`src/rtl/seven_segment_scanner.sv`:
```
// Multiplexed 7-segment driver: clock-enable scanning, per-frame input snapshot,
// PWM brightness, per-digit blink, leading-zero blanking and selectable output polarity.
module seven_segment_scanner #(
  parameter int NUM_DIGITS     = 6,
  parameter int DIGIT_TICKS    = 814,
  parameter int BRIGHT_BITS    = 3,
  parameter int BLINK_FRAMES   = 40,
  parameter int SEG_ACTIVE_LOW = 0,
  parameter int DIG_ACTIVE_LOW = 0
) (
  input  logic                    clk,
  input  logic                    reset_n,
  input  logic [4*NUM_DIGITS-1:0] data,
  input  logic [NUM_DIGITS-1:0]   digit_enable,
  input  logic [NUM_DIGITS-1:0]   dp_enable,
  input  logic [NUM_DIGITS-1:0]   blink_mask,
  input  logic                    lz_blank_en,
  input  logic [BRIGHT_BITS-1:0]  brightness,
  output logic [7:0]              seg_out,
  output logic [NUM_DIGITS-1:0]   digit_sel,
  output logic                    frame_start
);

  localparam int TW = $clog2(DIGIT_TICKS);
  localparam int IW = $clog2(NUM_DIGITS);
  localparam int FW = (BLINK_FRAMES > 1) ? $clog2(BLINK_FRAMES) : 1;
  localparam int PW = BRIGHT_BITS + TW + 1;
  localparam logic [7:0]            SEG_OFF = {8{SEG_ACTIVE_LOW != 0}};
  localparam logic [NUM_DIGITS-1:0] DIG_OFF = {NUM_DIGITS{DIG_ACTIVE_LOW != 0}};

  logic [TW-1:0]           tick;
  logic [IW-1:0]           idx;
  logic [FW-1:0]           frame_cnt;
  logic                    blink_phase;
  logic                    boundary, tick_last, idx_last;

  logic [4*NUM_DIGITS-1:0] snap_data;
  logic [NUM_DIGITS-1:0]   snap_en, snap_dp, snap_blink;
  logic                    snap_lz, snap_phase;
  logic [TW-1:0]           snap_on;

  logic [4*NUM_DIGITS-1:0] data_eff;
  logic [NUM_DIGITS-1:0]   en_eff, dp_eff, blink_eff, blank;
  logic                    lz_eff, phase_eff, lit, run;
  logic [TW-1:0]           on_live, on_eff;
  logic [PW-1:0]           prod;
  logic [3:0]              nibble;
  logic [7:0]              font, seg_nxt;
  logic [NUM_DIGITS-1:0]   sel_nxt;

  assign boundary  = (idx == '0) && (tick == '0);
  assign tick_last = (tick == TW'(DIGIT_TICKS - 1));
  assign idx_last  = (idx == IW'(NUM_DIGITS - 1));

  always_ff @(posedge clk or negedge reset_n) begin
    if (!reset_n) begin
      tick        <= '0;
      idx         <= '0;
      frame_cnt   <= '0;
      blink_phase <= 1'b0;
    end else begin
      if (tick_last) begin
        tick <= '0;
        idx  <= idx_last ? '0 : idx + 1'b1;
      end else begin
        tick <= tick + 1'b1;
      end
      if (boundary) begin
        if (frame_cnt == FW'(BLINK_FRAMES - 1)) begin
          frame_cnt   <= '0;
          blink_phase <= ~blink_phase;
        end else begin
          frame_cnt <= frame_cnt + 1'b1;
        end
      end
    end
  end

  // The frame's blink phase is captured before the boundary toggle, so a
  // toggle takes effect from the following frame.
  always_ff @(posedge clk or negedge reset_n) begin
    if (!reset_n) begin
      snap_data  <= '0;
      snap_en    <= '0;
      snap_dp    <= '0;
      snap_blink <= '0;
      snap_lz    <= 1'b0;
      snap_phase <= 1'b0;
      snap_on    <= '0;
    end else if (boundary) begin
      snap_data  <= data;
      snap_en    <= digit_enable;
      snap_dp    <= dp_enable;
      snap_blink <= blink_mask;
      snap_lz    <= lz_blank_en;
      snap_phase <= blink_phase;
      snap_on    <= on_live;
    end
  end

  assign prod    = PW'(brightness) * PW'(DIGIT_TICKS);
  assign on_live = TW'(prod >> BRIGHT_BITS);

  // Position (0,0) is decoded in the cycle the snapshot loads, so bypass to live inputs.
  always_comb begin
    data_eff  = boundary ? data         : snap_data;
    en_eff    = boundary ? digit_enable : snap_en;
    dp_eff    = boundary ? dp_enable    : snap_dp;
    blink_eff = boundary ? blink_mask   : snap_blink;
    lz_eff    = boundary ? lz_blank_en  : snap_lz;
    phase_eff = boundary ? blink_phase  : snap_phase;
    on_eff    = boundary ? on_live      : snap_on;
  end

  always_comb begin
    blank = '0;
    run   = lz_eff;
    for (int unsigned k = 0; k < NUM_DIGITS; k++) begin
      int unsigned i;
      i   = NUM_DIGITS - 1 - k;
      run = run && (data_eff[4*i +: 4] == 4'h0) && !dp_eff[i];
      if (i != 0) blank[i] = run;
    end
  end

  always_comb begin
    nibble = data_eff[{idx, 2'b00} +: 4];
    case (nibble)
      4'h0: font = 8'hFC;
      4'h1: font = 8'h60;
      4'h2: font = 8'hDA;
      4'h3: font = 8'hF2;
      4'h4: font = 8'h66;
      4'h5: font = 8'hB6;
      4'h6: font = 8'hBE;
      4'h7: font = 8'hE0;
      4'h8: font = 8'hFE;
      4'h9: font = 8'hF6;
      4'hA: font = 8'hEE;
      4'hB: font = 8'h3E;
      4'hC: font = 8'h9C;
      4'hD: font = 8'h7A;
      4'hE: font = 8'h9E;
      default: font = 8'h8E;
    endcase
    lit = en_eff[idx] && (tick < on_eff) && !(phase_eff && blink_eff[idx]) && !blank[idx];
    seg_nxt = lit ? (font | {7'b0, dp_eff[idx]}) : '0;
    sel_nxt = lit ? (NUM_DIGITS'(1) << idx) : '0;
  end

  always_ff @(posedge clk or negedge reset_n) begin
    if (!reset_n) begin
      seg_out     <= SEG_OFF;
      digit_sel   <= DIG_OFF;
      frame_start <= 1'b0;
    end else begin
      seg_out     <= seg_nxt ^ SEG_OFF;
      digit_sel   <= sel_nxt ^ DIG_OFF;
      frame_start <= boundary;
    end
  end

endmodule

```
`config.mk`:
```
export PLATFORM = ihp-sg13g2
export DESIGN_NAME = seven_segment_scanner
export DESIGN_NICKNAME = d
export VERILOG_FILES = /design/src/rtl/seven_segment_scanner.sv
export SDC_FILE = /design/constraint.sdc
export NUM_CORES = 1
export LEC_CHECK = 0
export ABC_AREA = 1
export BUFFER_PORTS_ARGS = -buffer_cell sg13g2_buf_2
export CORE_AREA = 24 24 197 149
export CTS_BUF_LIST = sg13g2_buf_8
export DETAILED_ROUTE_END_ITERATION = 8
export DIE_AREA = 0 0 221 173
export GPL_TIMING_DRIVEN = 0
export PLACE_DENSITY = 0.56
export SLEW_MARGIN = 20
export SYNTH_ARGS = -nofsm -noshare
export SYNTH_HDL_FRONTEND = slang
export SYNTH_SLANG_ARGS = --single-unit
```
`constraint.sdc`:
```
create_clock -name clk -period 5.25 [get_ports clk]
set_input_delay 0.2625 -clock clk [delete_from_list [all_inputs] [get_ports clk]]
set_output_delay 0.2625 -clock clk [all_outputs]
set_load 0.05 [all_outputs]
```
==> results.toml, run 1 <==
[run_status]
status = "finished, violations left"
violations = "fanout limit"

[detailed_routing]
drt-metal2-wl_um = 7910
avgRoutedWirePerCell_um = 27.4
route.metal4.wl_um = 183
wl_metal3_um = 9130
post_drt_via_cell_ratio = 5.74
drc = 0
drtPass1Iterations = 4
final_antenna_net_count = 0
vias = 3609
routed_wirelength_um = 17200
dr.first_iter.drc_count = 154

[sta]
skew_ps = 4.23
setup_viol_count_final = 0
slew_viol_final = 0
period_share = 0.563
worstMarginPinSlew_ps = 423
tns_ps = 0
hold_violations = 0
rsz0062_at_grt = "false"
slew_headroom = 0.831
drv_fanout = 1
fmax_mhz = 338
post-route-min-period_ps = 2960

[floorplan]
fp.coreArea_um2 = 20900
nWellTaps = 0
start_util = 0.395
ios = 63
dieHeight_um = 173
dieArea_um2 = 38200
rows = 32
die_w_um = 221

[global_routing]
grt_first_pass_wirelength_um = 26900
antenna_found_initial = 0
grt_pass1_vias = 4002
overflow = 0
grt_start_max_net_pins = 17
track_usage = 0.0631

[worst_setup_path]
critPathTopFamily = "buffers and inverters"
r2r_slack_ps = 2290
cpMostUsedCell = "buf_1"
critPathRequiredTime_ps = 5360
crit_buf_inv = 12
max_stage_delay_ps = 240
r2r-start = "idx[2]$_DFFE_PN0P_"
worstRegToRegCells = 22
worst-path-max-fanout = 8
crit_chain = "buf_4 -> buf_1 -> inv_2 -> nand2_2 -> nor2b_2 -> nand2_2 -> buf_8 -> buf_16 -> buf_1 -> buf_8 -> buf_1 -> buf_8 -> buf_1 -> a21oi_2 -> nand2_1 -> nand2b_1 -> nor4_1 -> nand2_1 -> nand2_2 -> buf_8 -> buf_1 -> nor2b_2"
r2r-end = "digit_sel[2]$_DFF_PN0_"
critPathKind = "reg2reg"
critPathArrivalTime_ps = 3070
crit_slowest_cell = "buf_1"
cp-end-kind = "register"
critPathLaunchType = "register"

[layout]
finalNonFillerCells = 629
register_area_um2 = 4360
drive_gt1_frac = 0.207
antenna_cells = 0
multiInputGateArea_um2 = 3160
mostFrequentLayoutCell = "nand2_1"
fillers = 1287
syn2layout_area_growth_pct = 14.4
final_nets = 672
final_cell_mix = "nand2_1 (107), dfrbpq_1 (89), inv_1 (72), buf_2 (63), o21ai_1 (53)"

[placed_design]
dp_hpwl_um = 13800
gp_congestion = 0.510
dpl.cell_count = 605
io_buffers = 62

[power]
irDropWorstVdd_mv = 3.87
leakage_nw = 766
powerDensity_nw_per_um2 = 152

[clock_tree]
cts_resized = 0
ctsHoldBuffers = 0
htreeDepth = 4
clock-sinks = 89
cts_setup_buffers = 0
cts_buffers = 17
worstSkewPairLatency_ps = 230
cts_root_buffer = "buf_8"
ctsLongestPathBuffers = 2
cts_tree = "built"
clk_pin_slew_worst_paths_ps = 30

[worst_hold_path]
worstHoldStart = "data[2]"
worstHoldPathType = "in2reg"
min_path_cells = 3
hold_end = "snap_data[2]$_DFF_PN0_"

[yosys]
synthCells = 517
yosysSeqAreaShare = 0.528
ys_types = 32
synth_area_um2 = 8260
synthesis.nets = 565
syn_area_per_cell_um2 = 16.0
synth_warnings = 1
ys_ff_latch = 89
yosys_most_used_dff = "dfrbpq_1"

[job]
drv_cap = 0
-- flip-flops by register name, summed over array words and instances, names as in the netlist --
| register | count |
|---|---|
| snap_data | 24 |
| snap_on | 10 |
| tick | 10 |
| seg_out | 8 |
| digit_sel | 6 |
| frame_cnt | 6 |
| snap_blink | 6 |
| snap_dp | 6 |
| snap_en | 6 |
| idx | 3 |
| blink_phase | 1 |
| frame_start | 1 |
| snap_lz | 1 |
| snap_phase | 1 |
-- cells by family after synthesis --
logic type             share of synthesized area
AND/OR/NAND/NOR                            0.254
flip-flops                                 0.528
buffers and inverters                     0.0894
AO/OA/AOI/OAI                             0.0848
multiplexers                              0.0286
XOR/XNOR                                  0.0158
-- layer usage --
layer / track usage / share of wire
Metal2: 0.133 / 0.46
Metal3: 0.120 / 0.53
Metal4: 0 / 0.011
Metal5: 0 / 0
-- Yosys cell counts (3+ instances only) --
master | number | area [um2]
nor2b_1 | 13 | 118
and2_1 | 6 | 54.4
inv_2 | 3 | 21.8
xnor2_1 | 6 | 87.1
nor2b_2 | 12 | 152
nand2_1 | 107 | 777
dfrbpq_1 | 89 | 4360
nand2b_1 | 13 | 118
nor4_1 | 5 | 54.4
nor2_1 | 41 | 298
xor2_1 | 3 | 43.5
nand2_2 | 12 | 131
a21oi_1 | 14 | 127
buf_4 | 3 | 43.5
nor2_2 | 4 | 43.5
nor3_1 | 12 | 109
o21ai_1 | 53 | 481
nand4_1 | 3 | 32.7
nand3_1 | 15 | 136
inv_1 | 65 | 354
mux2_1 | 13 | 236
buf_8 | 9 | 212
-- tightest hold or removal path: cells and delay by family --
kind	cells	cell delay, ps
AO/OA/AOI/OAI	1	70
buffers and inverters	2	90
-- per-stage QoR --
stage | total power, W | util | cell area [um2] | setup WS (ps) | hold slack (ps)
final | 0.00144 | 0.452 | 9450 | 2290 | 231
after detailed placement | 0.00103 | 0.431 | 9010 | 2270 | 270
after floorplan | 0.000989 | - | 8260 | 3610 | 256
after CTS | 0.00145 | 0.452 | 9450 | 2250 | 217
after global routing | 0.00149 | 0.452 | 9450 | 2030 | 218
after global placement | 0.00103 | 0.422 | 8820 | 3190 | 269
-- worst max path at each step --
stage / start / endpoint / slack (ps) / cells past startpoint
global placement: idx[1]$_DFFE_PN0P_ / seg_out[2]$_DFF_PN0_ / 3190 / 18
finish: idx[2]$_DFFE_PN0P_ / digit_sel[2]$_DFF_PN0_ / 2290 / 22
CTS: idx[2]$_DFFE_PN0P_ / seg_out[3]$_DFF_PN0_ / 2250 / 22
floorplan: idx[1]$_DFFE_PN0P_ / digit_sel[1]$_DFF_PN0_ / 3610 / 18
detailed placement: idx[2]$_DFFE_PN0P_ / seg_out[3]$_DFF_PN0_ / 2270 / 22
global route: idx[2]$_DFFE_PN0P_ / digit_sel[2]$_DFF_PN0_ / 2030 / 22
-- power by group --
part	internal (W)	switching, W
sequential	0.000927	0.00000388
clock	0.000240	0.000176
combinational	0.0000355	0.0000555
total	0.00120	0.000235
-- cell type report --
cell class	instances	area share
sequential	89	0.461
timing repair buffer	88	0.0795
inverter	68	0.0397
clock buffer	17	0.0424
multi-input combinational	344	0.334
buffer	16	0.0384
clock inverter	7	0.00403
No activity file was read; power rests on OpenSTA's default activity.
==> inputs of run 2 (changes only) <==
Settings changed: PLACE_DENSITY 0.56 to 0.58.
Clock period 5.25 ns to 2.5 ns, I/O delays scaled along.
==> run 2 against run 1 <==
Compared with the run above:
- the flow still finishes with violations (fanout limit)
- count of clock-buffer cells in the layout unchanged
- global-route usage decreased by 0.17 points
- sequential share of layout area decreased by 0.72 points
- clock power increased by 110%
- cell count increased by 1.3%
- first-iteration DRC count increased by 15%
- clock skew decreased by 0.50 ps
- non-clock buffer count increased by 8
- total power increased by 110%
- core utilization increased by 0.72 points
- combinational power increased by 120%
- die area unchanged
==> results.toml, run 2 (synthesis gave the netlist of run 1 again) <==
[floorplan]
fp.coreArea_um2 = 20900
dieHeight_um = 173
rows = 32
dieArea_um2 = 38200
die_w_um = 221
start_util = 0.395
ios = 63
nWellTaps = 0

[power]
leakage_nw = 764
internal_power_w = 0.00253
p_seq_frac = 0.647
power_w = 0.00302
switching_share = 0.163
p_sw_w = 0.000493
power_frac_comb = 0.065
irDropWorstVdd_mv = 4.16
clockPowerShare = 0.288
powerDensity_nw_per_um2 = 315

[detailed_routing]
dr.first_iter.drc_count = 177
avgRoutedWirePerCell_um = 26.9
route.metal4.wl_um = 165
wl_metal3_um = 8960
drc = 0
final_antenna_net_count = 0
post_drt_via_cell_ratio = 5.73
drtPass1Iterations = 4
routed_wirelength_um = 17100
drt-metal2-wl_um = 8000
vias = 3650

[layout]
top_regs = "snap_data x24, snap_on x10, tick x10"
drive_gt1_frac = 0.229
finalNonFillerCells = 637
final_cell_mix = "nand2_1 (107), dfrbpq_1 (89), inv_1 (72), buf_2 (68), o21ai_1 (53)"
regMostFlops = "snap_data"
syn2layout_area_growth_pct = 16.2
largest_register_ffs = 24
mostFrequentLayoutCell = "nand2_1"
final_nets = 680
antenna_cells = 0

[clock_tree]
worstSkewPairLatency_ps = 230
cts_buffers = 17
cts_root_buffer = "buf_8"
clock-sinks = 89
clk_pin_slew_worst_paths_ps = 30
cts_tree = "built"
ctsLongestPathBuffers = 2
htreeDepth = 4
ctsHoldBuffers = 0

[sta]
period_share = 0.933
post-route-min-period_ps = 2330
setup_viol_count_final = 0
tns_ps = 0
fmax_mhz = 429
hold_violations = 0
skew_ps = 3.73
rsz0062_at_grt = "false"
worstMarginPinSlew_ps = 403
slew_viol_final = 0
drv_fanout = 1
fin_hold_ws_ps = 95.8
slew_headroom = 0.839

[worst_setup_path]
cpMostUsedCell = "buf_4"
worst-path-max-fanout = 8
critPathTopFamily = "buffers and inverters"
critPathLaunchType = "register"
critPathArrivalTime_ps = 2450
cp-end-kind = "register"
crit_buf_inv = 11
max_stage_delay_ps = 170
worstRegToRegCells = 23
crit_slowest_cell = "dfrbpq_1"
crit_chain = "buf_4 -> buf_2 -> inv_2 -> nand2_2 -> nor2b_2 -> nand2_2 -> buf_8 -> buf_16 -> buf_4 -> buf_8 -> buf_4 -> nand2_1 -> o21ai_1 -> buf_2 -> nor3_1 -> and2_1 -> nand2_1 -> o21ai_1 -> a21oi_2 -> nand2_2 -> buf_8 -> buf_4 -> nor2b_2"
r2r-end = "digit_sel[4]$_DFF_PN0_"
r2r_slack_ps = 170
critPathKind = "reg2reg"
r2r-start = "idx[2]$_DFFE_PN0P_"
cp-startpoint = "idx[2]$_DFFE_PN0P_"
critPathRequiredTime_ps = 2610

[placed_design]
dpl.cell_count = 606
io_buffers = 62
dp_hpwl_um = 13500
gp_congestion = 0.517

[worst_hold_path]
min_path_cells = 3
worstHoldPathType = "in2reg"
hold_end = "snap_blink[4]$_DFF_PN0_"
worstHoldStart = "blink_mask[4]"

[global_routing]
track_usage = 0.0614
grt_first_pass_wirelength_um = 26500
overflow = 0
grt_pass1_vias = 3994
grt_start_max_net_pins = 17
antenna_found_initial = 0

[job]
drv_cap = 0

[run_status]
violations = "fanout limit"
status = "finished, violations left"
==> run 2: cell types whose count changed in the layout (fill, tap and decap cells not counted), sizes merged <==
cell,change
buf,+8
==> run 2: power groups by stage <==
stage | Combinational (W) | Clock (W) | Sequential [W]
floorplan | 0.0000863 | 0 | 0.00199
global placement | 0.000182 | 0 | 0.00197
detailed placement | 0.000192 | 0 | 0.00197
CTS | 0.000196 | 0.000885 | 0.00196
global route | 0.000217 | 0.000946 | 0.00196
finish | 0.000197 | 0.000870 | 0.00196
==> run 2: per-layer routing <==
metal   part of all wire  up-vias  global-route usage
Metal5                 0        -                   0
Metal1                 -     1946                   -
Metal3              0.52       43               0.118
Metal4            0.0096        0                   0
Metal2              0.47     1661               0.127
==> run 2: how the worst max path moves through the flow <==
stage                                        end  depth (start not counted)  slack (ps)
after floorplan           digit_sel[1]$_DFF_PN0_                         18         860
after global placement    digit_sel[3]$_DFF_PN0_                         18         440
after detailed placement  digit_sel[1]$_DFF_PN0_                         22        -440
after CTS                 digit_sel[0]$_DFF_PN0_                         21           4
after global routing      digit_sel[0]$_DFF_PN0_                         23           2
final                     digit_sel[4]$_DFF_PN0_                         23         170
==> run 2: per-stage QoR <==
step | setup WS, ps | util | area [um2]
2_1_floorplan | 857 | - | 8260
3_3_place_gp | 441 | 0.422 | 8820
3_5_place_dp | -443 | 0.431 | 9020
4_1_cts | 3.81 | 0.455 | 9510
5_1_grt | 1.99 | 0.459 | 9600
6_report | 167 | 0.459 | 9600
==> run 2: layout make-up <==
cell class | count | area, um2
Sequential cell | 89 | 4360
Buffer | 16 | 363
Timing Repair Buffer | 96 | 869
Multi-Input combinational cell | 344 | 3190
Clock buffer | 17 | 401
Clock inverter | 7 | 38.1
Inverter | 68 | 376
Fill cell | 1251 | 11300
==> run 2: worst register-to-register path, delay by kind of cell, from the launching register on <==
family	cells	stage delay, ps
flip-flops	1	170
AO/OA/AOI/OAI	3	250
buffers and inverters	11	1070
AND/OR/NAND/NOR	9	720
==> run 2: what timing repair did <==
item                                   4_1_cts  5_1_grt
gates cloned                                 0        0
setup endpoints to repair                   17       15
endpoints found under the hold margin        0        0
resized for setup                            9       13
setup buffers                                3        4
pin swaps                                    4        5
